<file path="src/rtl/ray_grid_stepper.sv">
// DDA ray/grid-line stepper: walks one family of grid lines (horizontal or vertical) until a wall, the grid edge or the step cap.
// Latency: done in cycle 6+RAM_LAT for a first-cell hit, +4+RAM_LAT per extra miss, cycle 4 for an immediate exit.
// Backpressure: none; start is only sampled in IDLE and ignored while busy (including the DONE cycle).
module ray_grid_stepper #(
    parameter int COORD_W   = 13,
    parameter int CELL_LOG2 = 6,
    parameter int GRID_LOG2 = 6,
    parameter int FRAC_W    = 8,
    parameter int MAX_STEPS = 64,
    parameter int RAM_LAT   = 1
) (
    input  logic                       clock,
    input  logic                       resetn,
    input  logic                       start,
    input  logic                       mode,
    input  logic                       dir_neg,
    input  logic [COORD_W-1:0]         player_x,
    input  logic [COORD_W-1:0]         player_y,
    input  logic [COORD_W+FRAC_W-1:0]  slope,
    output logic                       busy,
    output logic                       done,
    output logic                       hit,
    output logic                       out_of_bounds,
    output logic                       step_limit,
    output logic [COORD_W-1:0]         hit_x,
    output logic [COORD_W-1:0]         hit_y,
    output logic [7:0]                 steps,
    output logic                       grid_rd_en,
    output logic [2*GRID_LOG2-1:0]     grid_addr,
    input  logic                       grid_data
);
    // Internal width covers (s<<FRAC_W) plus a full line-to-line slope term with headroom.
    localparam int W    = COORD_W + FRAC_W + CELL_LOG2 + 2;
    localparam int SW   = COORD_W + FRAC_W;
    localparam int CELL = 1 << CELL_LOG2;
    localparam int WC_W = (RAM_LAT > 1) ? $clog2(RAM_LAT) : 1;
    localparam logic signed [W-1:0] CELL_W = W'(CELL);

    typedef enum logic [3:0] {
        S_IDLE, S_INIT, S_FIRST, S_CHECK, S_READ, S_WAIT, S_EVAL, S_ADVANCE, S_DONE
    } state_t;

    state_t state, state_nxt;

    logic                  mode_r, dir_neg_r;
    logic [COORD_W-1:0]    px_r, py_r;
    logic [SW-1:0]         slope_r;
    logic signed [W-1:0]   line_p, step_p, s_acc, step_s;
    logic [WC_W-1:0]       wait_cnt;

    logic signed [W-1:0]   p_w, s_w, slope_w, p_base, line_cell, cell_p, cell_s;
    logic                  cell_ok, at_limit;

    // Primary/secondary coordinates and derived cell indices from the captured ray.
    always_comb begin
        p_w       = mode_r ? {{(W-COORD_W){px_r[COORD_W-1]}}, px_r}
                           : {{(W-COORD_W){py_r[COORD_W-1]}}, py_r};
        s_w       = mode_r ? {{(W-COORD_W){py_r[COORD_W-1]}}, py_r}
                           : {{(W-COORD_W){px_r[COORD_W-1]}}, px_r};
        slope_w   = {{(W-SW){slope_r[SW-1]}}, slope_r};
        p_base    = (p_w >>> CELL_LOG2) <<< CELL_LOG2;
        line_cell = line_p >>> CELL_LOG2;
        // A line crossed while moving toward smaller p bounds the cell below it.
        cell_p    = line_cell - $signed({{(W-1){1'b0}}, dir_neg_r});
        cell_s    = s_acc >>> (FRAC_W + CELL_LOG2);
        // Upper bits all zero means the index is non-negative and below the grid size.
        cell_ok   = (cell_p[W-1:GRID_LOG2] == '0) && (cell_s[W-1:GRID_LOG2] == '0);
        at_limit  = (steps == 8'(MAX_STEPS));
    end

    // State register.
    always_ff @(posedge clock) begin
        if (!resetn) state <= S_IDLE;
        else         state <= state_nxt;
    end

    // Next-state logic.
    always_comb begin
        state_nxt = state;
        case (state)
            S_IDLE:    if (start) state_nxt = S_INIT;
            S_INIT:    state_nxt = S_FIRST;
            S_FIRST:   state_nxt = S_CHECK;
            S_CHECK:   state_nxt = (!cell_ok || at_limit) ? S_DONE : S_READ;
            S_READ:    state_nxt = S_WAIT;
            S_WAIT:    if (wait_cnt == WC_W'(RAM_LAT - 1)) state_nxt = S_EVAL;
            S_EVAL:    state_nxt = grid_data ? S_DONE : S_ADVANCE;
            S_ADVANCE: state_nxt = S_CHECK;
            S_DONE:    state_nxt = S_IDLE;
            default:   state_nxt = S_IDLE;
        endcase
    end

    // State-decoded outputs.
    always_comb begin
        busy       = (state != S_IDLE);
        done       = (state == S_DONE);
        grid_rd_en = (state == S_READ);
    end

    // Datapath: capture, line/accumulator stepping, probe address and result registers.
    always_ff @(posedge clock) begin
        if (!resetn) begin
            mode_r        <= 1'b0;
            dir_neg_r     <= 1'b0;
            px_r          <= '0;
            py_r          <= '0;
            slope_r       <= '0;
            line_p        <= '0;
            step_p        <= '0;
            s_acc         <= '0;
            step_s        <= '0;
            wait_cnt      <= '0;
            hit           <= 1'b0;
            out_of_bounds <= 1'b0;
            step_limit    <= 1'b0;
            hit_x         <= '0;
            hit_y         <= '0;
            steps         <= '0;
            grid_addr     <= '0;
        end else begin
            // Report the grid-line crossing point whenever the walk terminates.
            if (state_nxt == S_DONE && state != S_DONE) begin
                hit_x <= mode_r ? line_p[COORD_W-1:0] : s_acc[FRAC_W +: COORD_W];
                hit_y <= mode_r ? s_acc[FRAC_W +: COORD_W] : line_p[COORD_W-1:0];
            end
            case (state)
                S_IDLE: if (start) begin
                    mode_r    <= mode;
                    dir_neg_r <= dir_neg;
                    px_r      <= player_x;
                    py_r      <= player_y;
                    slope_r   <= slope;
                end
                S_INIT: begin
                    line_p        <= dir_neg_r ? p_base : p_base + CELL_W;
                    step_p        <= dir_neg_r ? -CELL_W : CELL_W;
                    steps         <= '0;
                    hit           <= 1'b0;
                    out_of_bounds <= 1'b0;
                    step_limit    <= 1'b0;
                end
                S_FIRST: begin
                    s_acc  <= (s_w <<< FRAC_W) + (line_p - p_w) * slope_w;
                    step_s <= step_p * slope_w;
                end
                S_CHECK: begin
                    if (!cell_ok)      out_of_bounds <= 1'b1;
                    else if (at_limit) step_limit    <= 1'b1;
                    else grid_addr <= mode_r ? {cell_s[GRID_LOG2-1:0], cell_p[GRID_LOG2-1:0]}
                                             : {cell_p[GRID_LOG2-1:0], cell_s[GRID_LOG2-1:0]};
                end
                S_READ:  wait_cnt <= '0;
                S_WAIT:  wait_cnt <= wait_cnt + 1'b1;
                S_EVAL: begin
                    steps <= steps + 8'd1;
                    if (grid_data) hit <= 1'b1;
                end
                S_ADVANCE: begin
                    // Full-precision accumulation keeps the secondary coordinate drift-free.
                    line_p <= line_p + step_p;
                    s_acc  <= s_acc + step_s;
                end
                default: ;
            endcase
        end
    end
endmodule

</file>
<file path="config.mk">
export PLATFORM = ihp-sg13g2
export DESIGN_NAME = ray_grid_stepper
export DESIGN_NICKNAME = d
export VERILOG_FILES = /design/src/rtl/ray_grid_stepper.sv
export SDC_FILE = /design/constraint.sdc
export NUM_CORES = 2
export LEC_CHECK = 0
export BUFFER_PORTS_ARGS = -buffer_cell sg13g2_buf_2
export CORE_MARGIN = 17
export CORE_UTILIZATION = 26
export DETAILED_ROUTE_END_ITERATION = 6
export MAX_ROUTING_LAYER = Metal4
export PLACE_DENSITY = 0.48
export SETUP_SLACK_MARGIN = 0.2
export SYNTH_ARGS = -nofsm -noshare
export SYNTH_HDL_FRONTEND = slang
export SYNTH_SLANG_ARGS = --single-unit
export TNS_END_PERCENT = 50
</file>
<file path="constraint.sdc">
create_clock -name clock -period 6.3 [get_ports clock]
set_input_delay 0.945 -clock clock [delete_from_list [all_inputs] [get_ports clock]]
set_output_delay 0.945 -clock clock [all_outputs]
set_load 0.02 [all_outputs]
</file>
After elaboration in Yosys (flattened, before gate mapping). Index checks and enable logic that the tools add are counted. Widths: inputs -> output; s select.

Multiplexer cells: 23. Multiply operators: 2. Equality and inequality tests: 15. Bitwise operators: 1. Reductions and logical operators: 19. Add/sub/neg operators: 8.

Operator list (number): $pmux 29 s2 (2); $add 29x29->29 (3); $mux 29 (3); $mul 29x21->29 (2); $logic_not 23->1 (2); $add 29x8->29 const B (1); $sub 29x29->29 (1); $pmux 4 s7 (1); $mux 13 (2); $sub 23x2->24 (1); $mux 21 (1); $eq 4x3->1 const B (4); $mux 4 (4); $pmux 8 s2 (1); $mux 12 (1); $reduce_bool 2->1 (5); $add 8x1->8 const B (1); $eq 4x2->1 const B (2); $eq 4x4->1 const B (2); $eq 8x7->1 const B (1); $ne 2x2->1 const B (4); $pmux 1 s2 (4); $reduce_and 2->1 (3); $reduce_and 3->1 (2); other kinds (11) (15).

Flip-flop bits (word level): 219. Input port bits: 53.

Longest topological paths before layout.
Word-level depth: 9. Depth in mapped cells: 50. Mapped depth without buffers: 34.

Worst setup path before layout. No wires, ideal clock.

Path kind: reg-to-reg. Start point: register px_r[1]. End point: register s_acc[28]. Arrival time: 5.232 ns. Clock period less this slack: 5.359 ns. Slack: 0.941 ns. Stages on the path, launching flop included: 48. Buffers on the path: 13. Cells stage by stage: dfrbpq_1 > buf_8 > or4_1 > buf_4 > nor3_1 > buf_8 > o21ai_1 > buf_4 > a21oi_1 > buf_4 > a21oi_2 > xnor2_1 > mux2_1 > or4_1 > xnor2_1 > mux2_1 > buf_1 > and3_1 > [12 not listed] > o21ai_1 > and2_1 > buf_2 > o21ai_1 > buf_4 > and2_1 > buf_4 > a221oi_1 > a22oi_1 > buf_4 > o21ai_1 > a21oi_2 > o21ai_1 > a21oi_1 > a21oi_2 > o21ai_1 > xnor2_1 > o21ai_1.

Cells in the longest elaborated chain, start to end: 5. Elaborated cells on any way between the ends: 6. Classes of those cells: add/sub: 2; mul: 1; mux: 3.

RTL lines: start: declaration (line 46) `logic [COORD_W-1:0] px_r, py_r;`; start signal: assignment (line 131) `px_r <= player_x;`; $mux 29 (line 56) `p_w = mode_r ? {{(W-COORD_W){px_r[COORD_W-1]}}, px_r}`; $sub 29x29->29 (line 144) `s_acc <= (s_w <<< FRAC_W) + (line_p - p_w) * slope_w;`; $mul 29x21->29 (line 144); $add 29x29->29 (*) (line 144); $pmux 29 s2 (*) (line 127) `case (state)`; end signal: assignment (line 144); end signal: assignment (line 162) `s_acc <= s_acc + step_s;`; end: declaration (line 48) `logic signed [W-1:0] line_p, step_p, s_acc, step_s;`.

Mark *: on every way between the ends. The rest lies on a longest branch, timed or not. A chain may end at the register's enable or synchronous reset.

Final worst setup path.
Start point: register py_r[0]. End point: register s_acc[28].

Cells in the longest elaborated chain, start to end: 5. Elaborated cells on any way between the ends: 6. Classes of those cells: add/sub: 2; mul: 1; mux: 3.

RTL lines: start: declaration (line 46); start signal: assignment (line 132) `py_r <= player_y;`; $mux 29 (line 56); $sub 29x29->29 (line 144); $mul 29x21->29 (line 144); $add 29x29->29 (*) (line 144); $pmux 29 s2 (*) (line 127).

Marked as above.

==> results list <==
* Run status: complete, but fails checks
- Violations in the final reports: fanout limit
- Average wire per standard cell: 30.86 um
* Number of vias in the routed layout: 40,399
* Post-detailed-route DRC marker count: 0
* Unrepaired setup endpoints after global routing: yes
- Number of cell rows: 133
- After detailed placement, the total cell area comes to approximately 67,000 um^2.
* Layout fillers: 17,973
- For this design the ratio of total power to cell area is 179.2 nW/um^2.
* Number of warning messages in the yosys log: 1
* Die Width: 538.7 um
* Setup slack of the worst register-to-register path: 0.36 ns
* Routed wire length: 195,500 um
- Maximum clock frequency: 168.3 MHz
- In this run the deepest clock path goes through 3 buffers.
* Worst clock skew on the final layout: 0.02100 ns
* Required time of the critical path: 6.48 ns
- Ports: 105
- CORE AREA: 253,400 um^2
* Number of instances in the synthesized netlist: about 6,000
- Iteration-0 DRC Markers: 2,382
- Startpoint type of the worst setup path: flop
* Worst-margin pin slew: about 0.68 ns
- Tap Count: 0
* Number of buffers added on ports: between 100 and 150
- In this run the cell area of the synthesized design comes to 66,230 um^2.
- Highest fanout seen on the critical path: 6
- Worst reg-to-reg path cell count: 39
* Fin. Hold Viols: 0
* Tmin final: 5.943 ns
- Reg-to-reg startpoint: py_r[0]
* Fraction of final layout cells sized beyond drive strength 1: under 10%
* Placed wire-length estimate after detailed placement: 164,100 um
* Hold path cells: 2
- The first detailed-routing pass took 5 iterations.
- Cell at the root of the clock tree: buf_16
* Peak supply drop: 0.009507 V
- Flip-flop cell with the highest count after synthesis: dfrbpq_1
* Max H-tree Level: 5
- Number of non-filler instances in the completed layout: 6,337
- Entering global routing, the biggest net connects 17 pins.
- The most critical setup path has its endpoint at s_acc[28].
* Initial core utilization: 26.14%
* Count of different cell masters after synthesis: 39
- Cell area after layout: 70,700 um^2
- The most critical setup path has its startpoint at py_r[0].
- Detail-routed via count per cell: approximately 6.4
- Sequential element share of the synthesized area: 12.87%
- Area enclosed by the die boundary: approximately 290,000 um^2
- Via count of the first global-routing pass: 38,720
* Clock transition time at the flip-flop clock pins of the worst setup and hold paths: 0.03 ns
- Clock latency on the worst-skew pair, taken at its later pin, is about 0.33 ns.
- Vertical die dimension: 538.7 um
* Placed cell count: 6,109
- The setup path with the least slack is of type flop to flop.
- For this design the static power due to leakage is 11,590 nW.
* Max stage delay cell, worst path: a221oi_1
- #FFs+latches synth: approximately 170
- Worst hold slack across all endpoints: 0.2942 ns
- Capture instance of the worst register-to-register path: s_acc[28]
* Worst slack at placement: -0.1236 ns
- Max-cap violation count: 0
* Total of endpoints with negative setup slack in the final report: 0
- Layout overhead on the synthesized area: 6.739%
- In this run, CTS created clock tree buffers numbering approximately 50.
- Worst Slack Setup Final: 0.3566 ns
* CP peak stage delay: about 0.30 ns
- The cell that appears most often on the critical path is o21ai_1.
- Nets: 6,376
- Endpoint arrival time on the critical path: 6.12 ns
* Remaining Overflow, GRT: 0
- The number of max-fanout violations in the final report is 1.
- Once detail routing completed, the nets flagged for antenna violations numbered 0.
- RePlAce Congestion: 0.6582
- Min-delay worst type: flop to flop
- In the finished design, the share of the clock period the worst path needs comes to 94.34%.
* Antenna violations before repair: 3
* Overall Global Routing Usage: a little under an eighth
- Slew margin rel.: 72.71%
- Wire length of the first global-routing pass: approximately 280,000 um
- Mapped Avg Cell Area: 11.02 um^2
* CTS tree: built
* CP endpoint kind: flop
- The clock drives 174 sinks.
* Slew Viols, Final: 0
-- area by class of cell --
class                   instances  area (um^2)  share of cell area [%]
diodes                          2        10.89                 0.01540
repair buffers                797         6508                   9.206
clock inverters                14        76.20                  0.1078
flip-flops and latches        174         8531                   12.07
inverters                     168        918.1                   1.299
tie cells                     174         1263                   1.786
clock buffers                  49         2223                   3.144
multi-input cells            4959        51170                   72.37
-- worst max-delay path: cells and delay by family (launching register included) --
kind / cells / cell delay [ns]
AO/OA/AOI/OAI: 21 / 2.93
XOR/XNOR: 2 / 0.24
flip-flops: 1 / 0.22
AND/OR/NAND/NOR: 11 / 1.73
buffers and inverters: 5 / 0.69
-- sequential cells by signal, indices dropped and copies added (netlist names), 2 cells and up --
| name | count |
|---|---|
| grid_addr | 12 |
| hit_x | 13 |
| hit_y | 13 |
| line_p | 23 |
| px_r | 13 |
| py_r | 13 |
| s_acc | 23 |
| slope_r | 21 |
| state | 4 |
| step_p | 2 |
| step_s | 23 |
| steps | 8 |
-- per-layer routing --
layer   vias up  GRT usage [%]  wire length (um)  share of wire (%)
Metal5        -              -                 0                  0
Metal4        0         0.4604             11080                5.7
Metal3     1267          14.68             93120                 48
Metal2    18597          18.76             91330                 47
Metal1    20535              -                 -                  -
-- worst min path at each step --
stage / start / endpoint / slack (ns)
after floorplan: step_s[13] / step_s[13] / 0.27
after global placement: hit_y[5] / hit_y[5] / 0.29
after CTS: out_of_bounds / out_of_bounds / 0.30
after detailed placement: out_of_bounds / out_of_bounds / 0.29
after global routing: out_of_bounds / out_of_bounds / 0.31
final: hit_y[5] / hit_y[5] / 0.29
-- metrics by stage --
stage | utilization (%) | power, mW | TNS (ns)
after global placement | 26.26 | 10.57 | -0.2761
after global routing | 27.90 | 13.74 | -0.1683
after floorplan | - | 8.326 | 0
after CTS | 27.31 | 12.41 | 0
after detailed placement | 26.26 | 10.61 | -0.2221
final | 27.90 | 12.67 | 0
-- report_power, final --
group	internal, mW	switching (mW)
Combinational	3.54	5.73
Sequential	1.63	0.0981
Clock	1.14	0.530
-- cells by family (layout without fill, tap and decap cells) --
kind of cell | Yosys count | after routing | synth area share (%)
xor+xnor | 942 | 942 | 20.65
flops | 174 | 174 | 12.87
buf+inv | 876 | 1028 | 10.20
compound gates | 1379 | 1379 | 20.83
simple gates | 2511 | 2511 | 31.93
other cells | 1 | 176 | 0.01096
mux | 127 | 127 | 3.509
-- repair_timing --
item,4_1_cts,5_1_grt
setup buffers,27,136
gates resized for setup,14,79
pin swaps,20,111
hold buffers,0,0
endpoints found under the setup margin,4,10
-- synthesized netlist by cell type (8+ instances only) --
| cell | n | area (um^2) |
|---|---|---|
| nand2_1 | 821 | 5958 |
| xnor2_1 | 738 | 10710 |
| nor2_1 | 583 | 4231 |
| buf_1 | 565 | 4101 |
| o21ai_1 | 551 | 4999 |
| a21oi_1 | 455 | 4128 |
| nand3_1 | 208 | 1887 |
| xor2_1 | 204 | 2961 |
| and2_1 | 175 | 1588 |
| dfrbpq_1 | 174 | 8524 |
| inv_1 | 166 | 903.6 |
| nor3_1 | 156 | 1415 |
| a21o_1 | 146 | 1854 |
| a22oi_1 | 131 | 1421 |
| mux2_1 | 126 | 2286 |
| nand2b_1 | 113 | 1025 |
| or2_1 | 89 | 807.4 |
| buf_2 | 88 | 798.3 |
| nand4_1 | 88 | 958.0 |
| a221oi_1 | 86 | 1248 |
| nor2b_1 | 84 | 762.0 |
| nor4_1 | 50 | 544.3 |
| and3_1 | 42 | 533.4 |
| buf_4 | 42 | 609.6 |
| nand3b_1 | 29 | 368.3 |
| or3_1 | 26 | 330.2 |
| and4_1 | 17 | 246.8 |
| or4_1 | 15 | 217.7 |
| buf_8 | 12 | 283.0 |
| a21oi_2 | 10 | 145.2 |
| nor4_2 | 8 | 174.2 |
-- cells in the final DEF (no fill, tap or decap), types with 88 or more instances in the layout --
cell      instances
nand2_1         816
and2_1          173
xor2_1          204
dfrbpq_1        170
nand4_1          88
a21oi_1         445
o21ai_1         551
nand3_1         208
nor2_1          577
a22oi_1         131
tiehi           174
buf_2           187
xnor2_1         738
a21o_1          144
nand2b_1        113
inv_1           180
nor3_1          151
buf_1           583
or2_1            89
mux2_1          123
No activity file was read; power rests on OpenSTA's default activity.
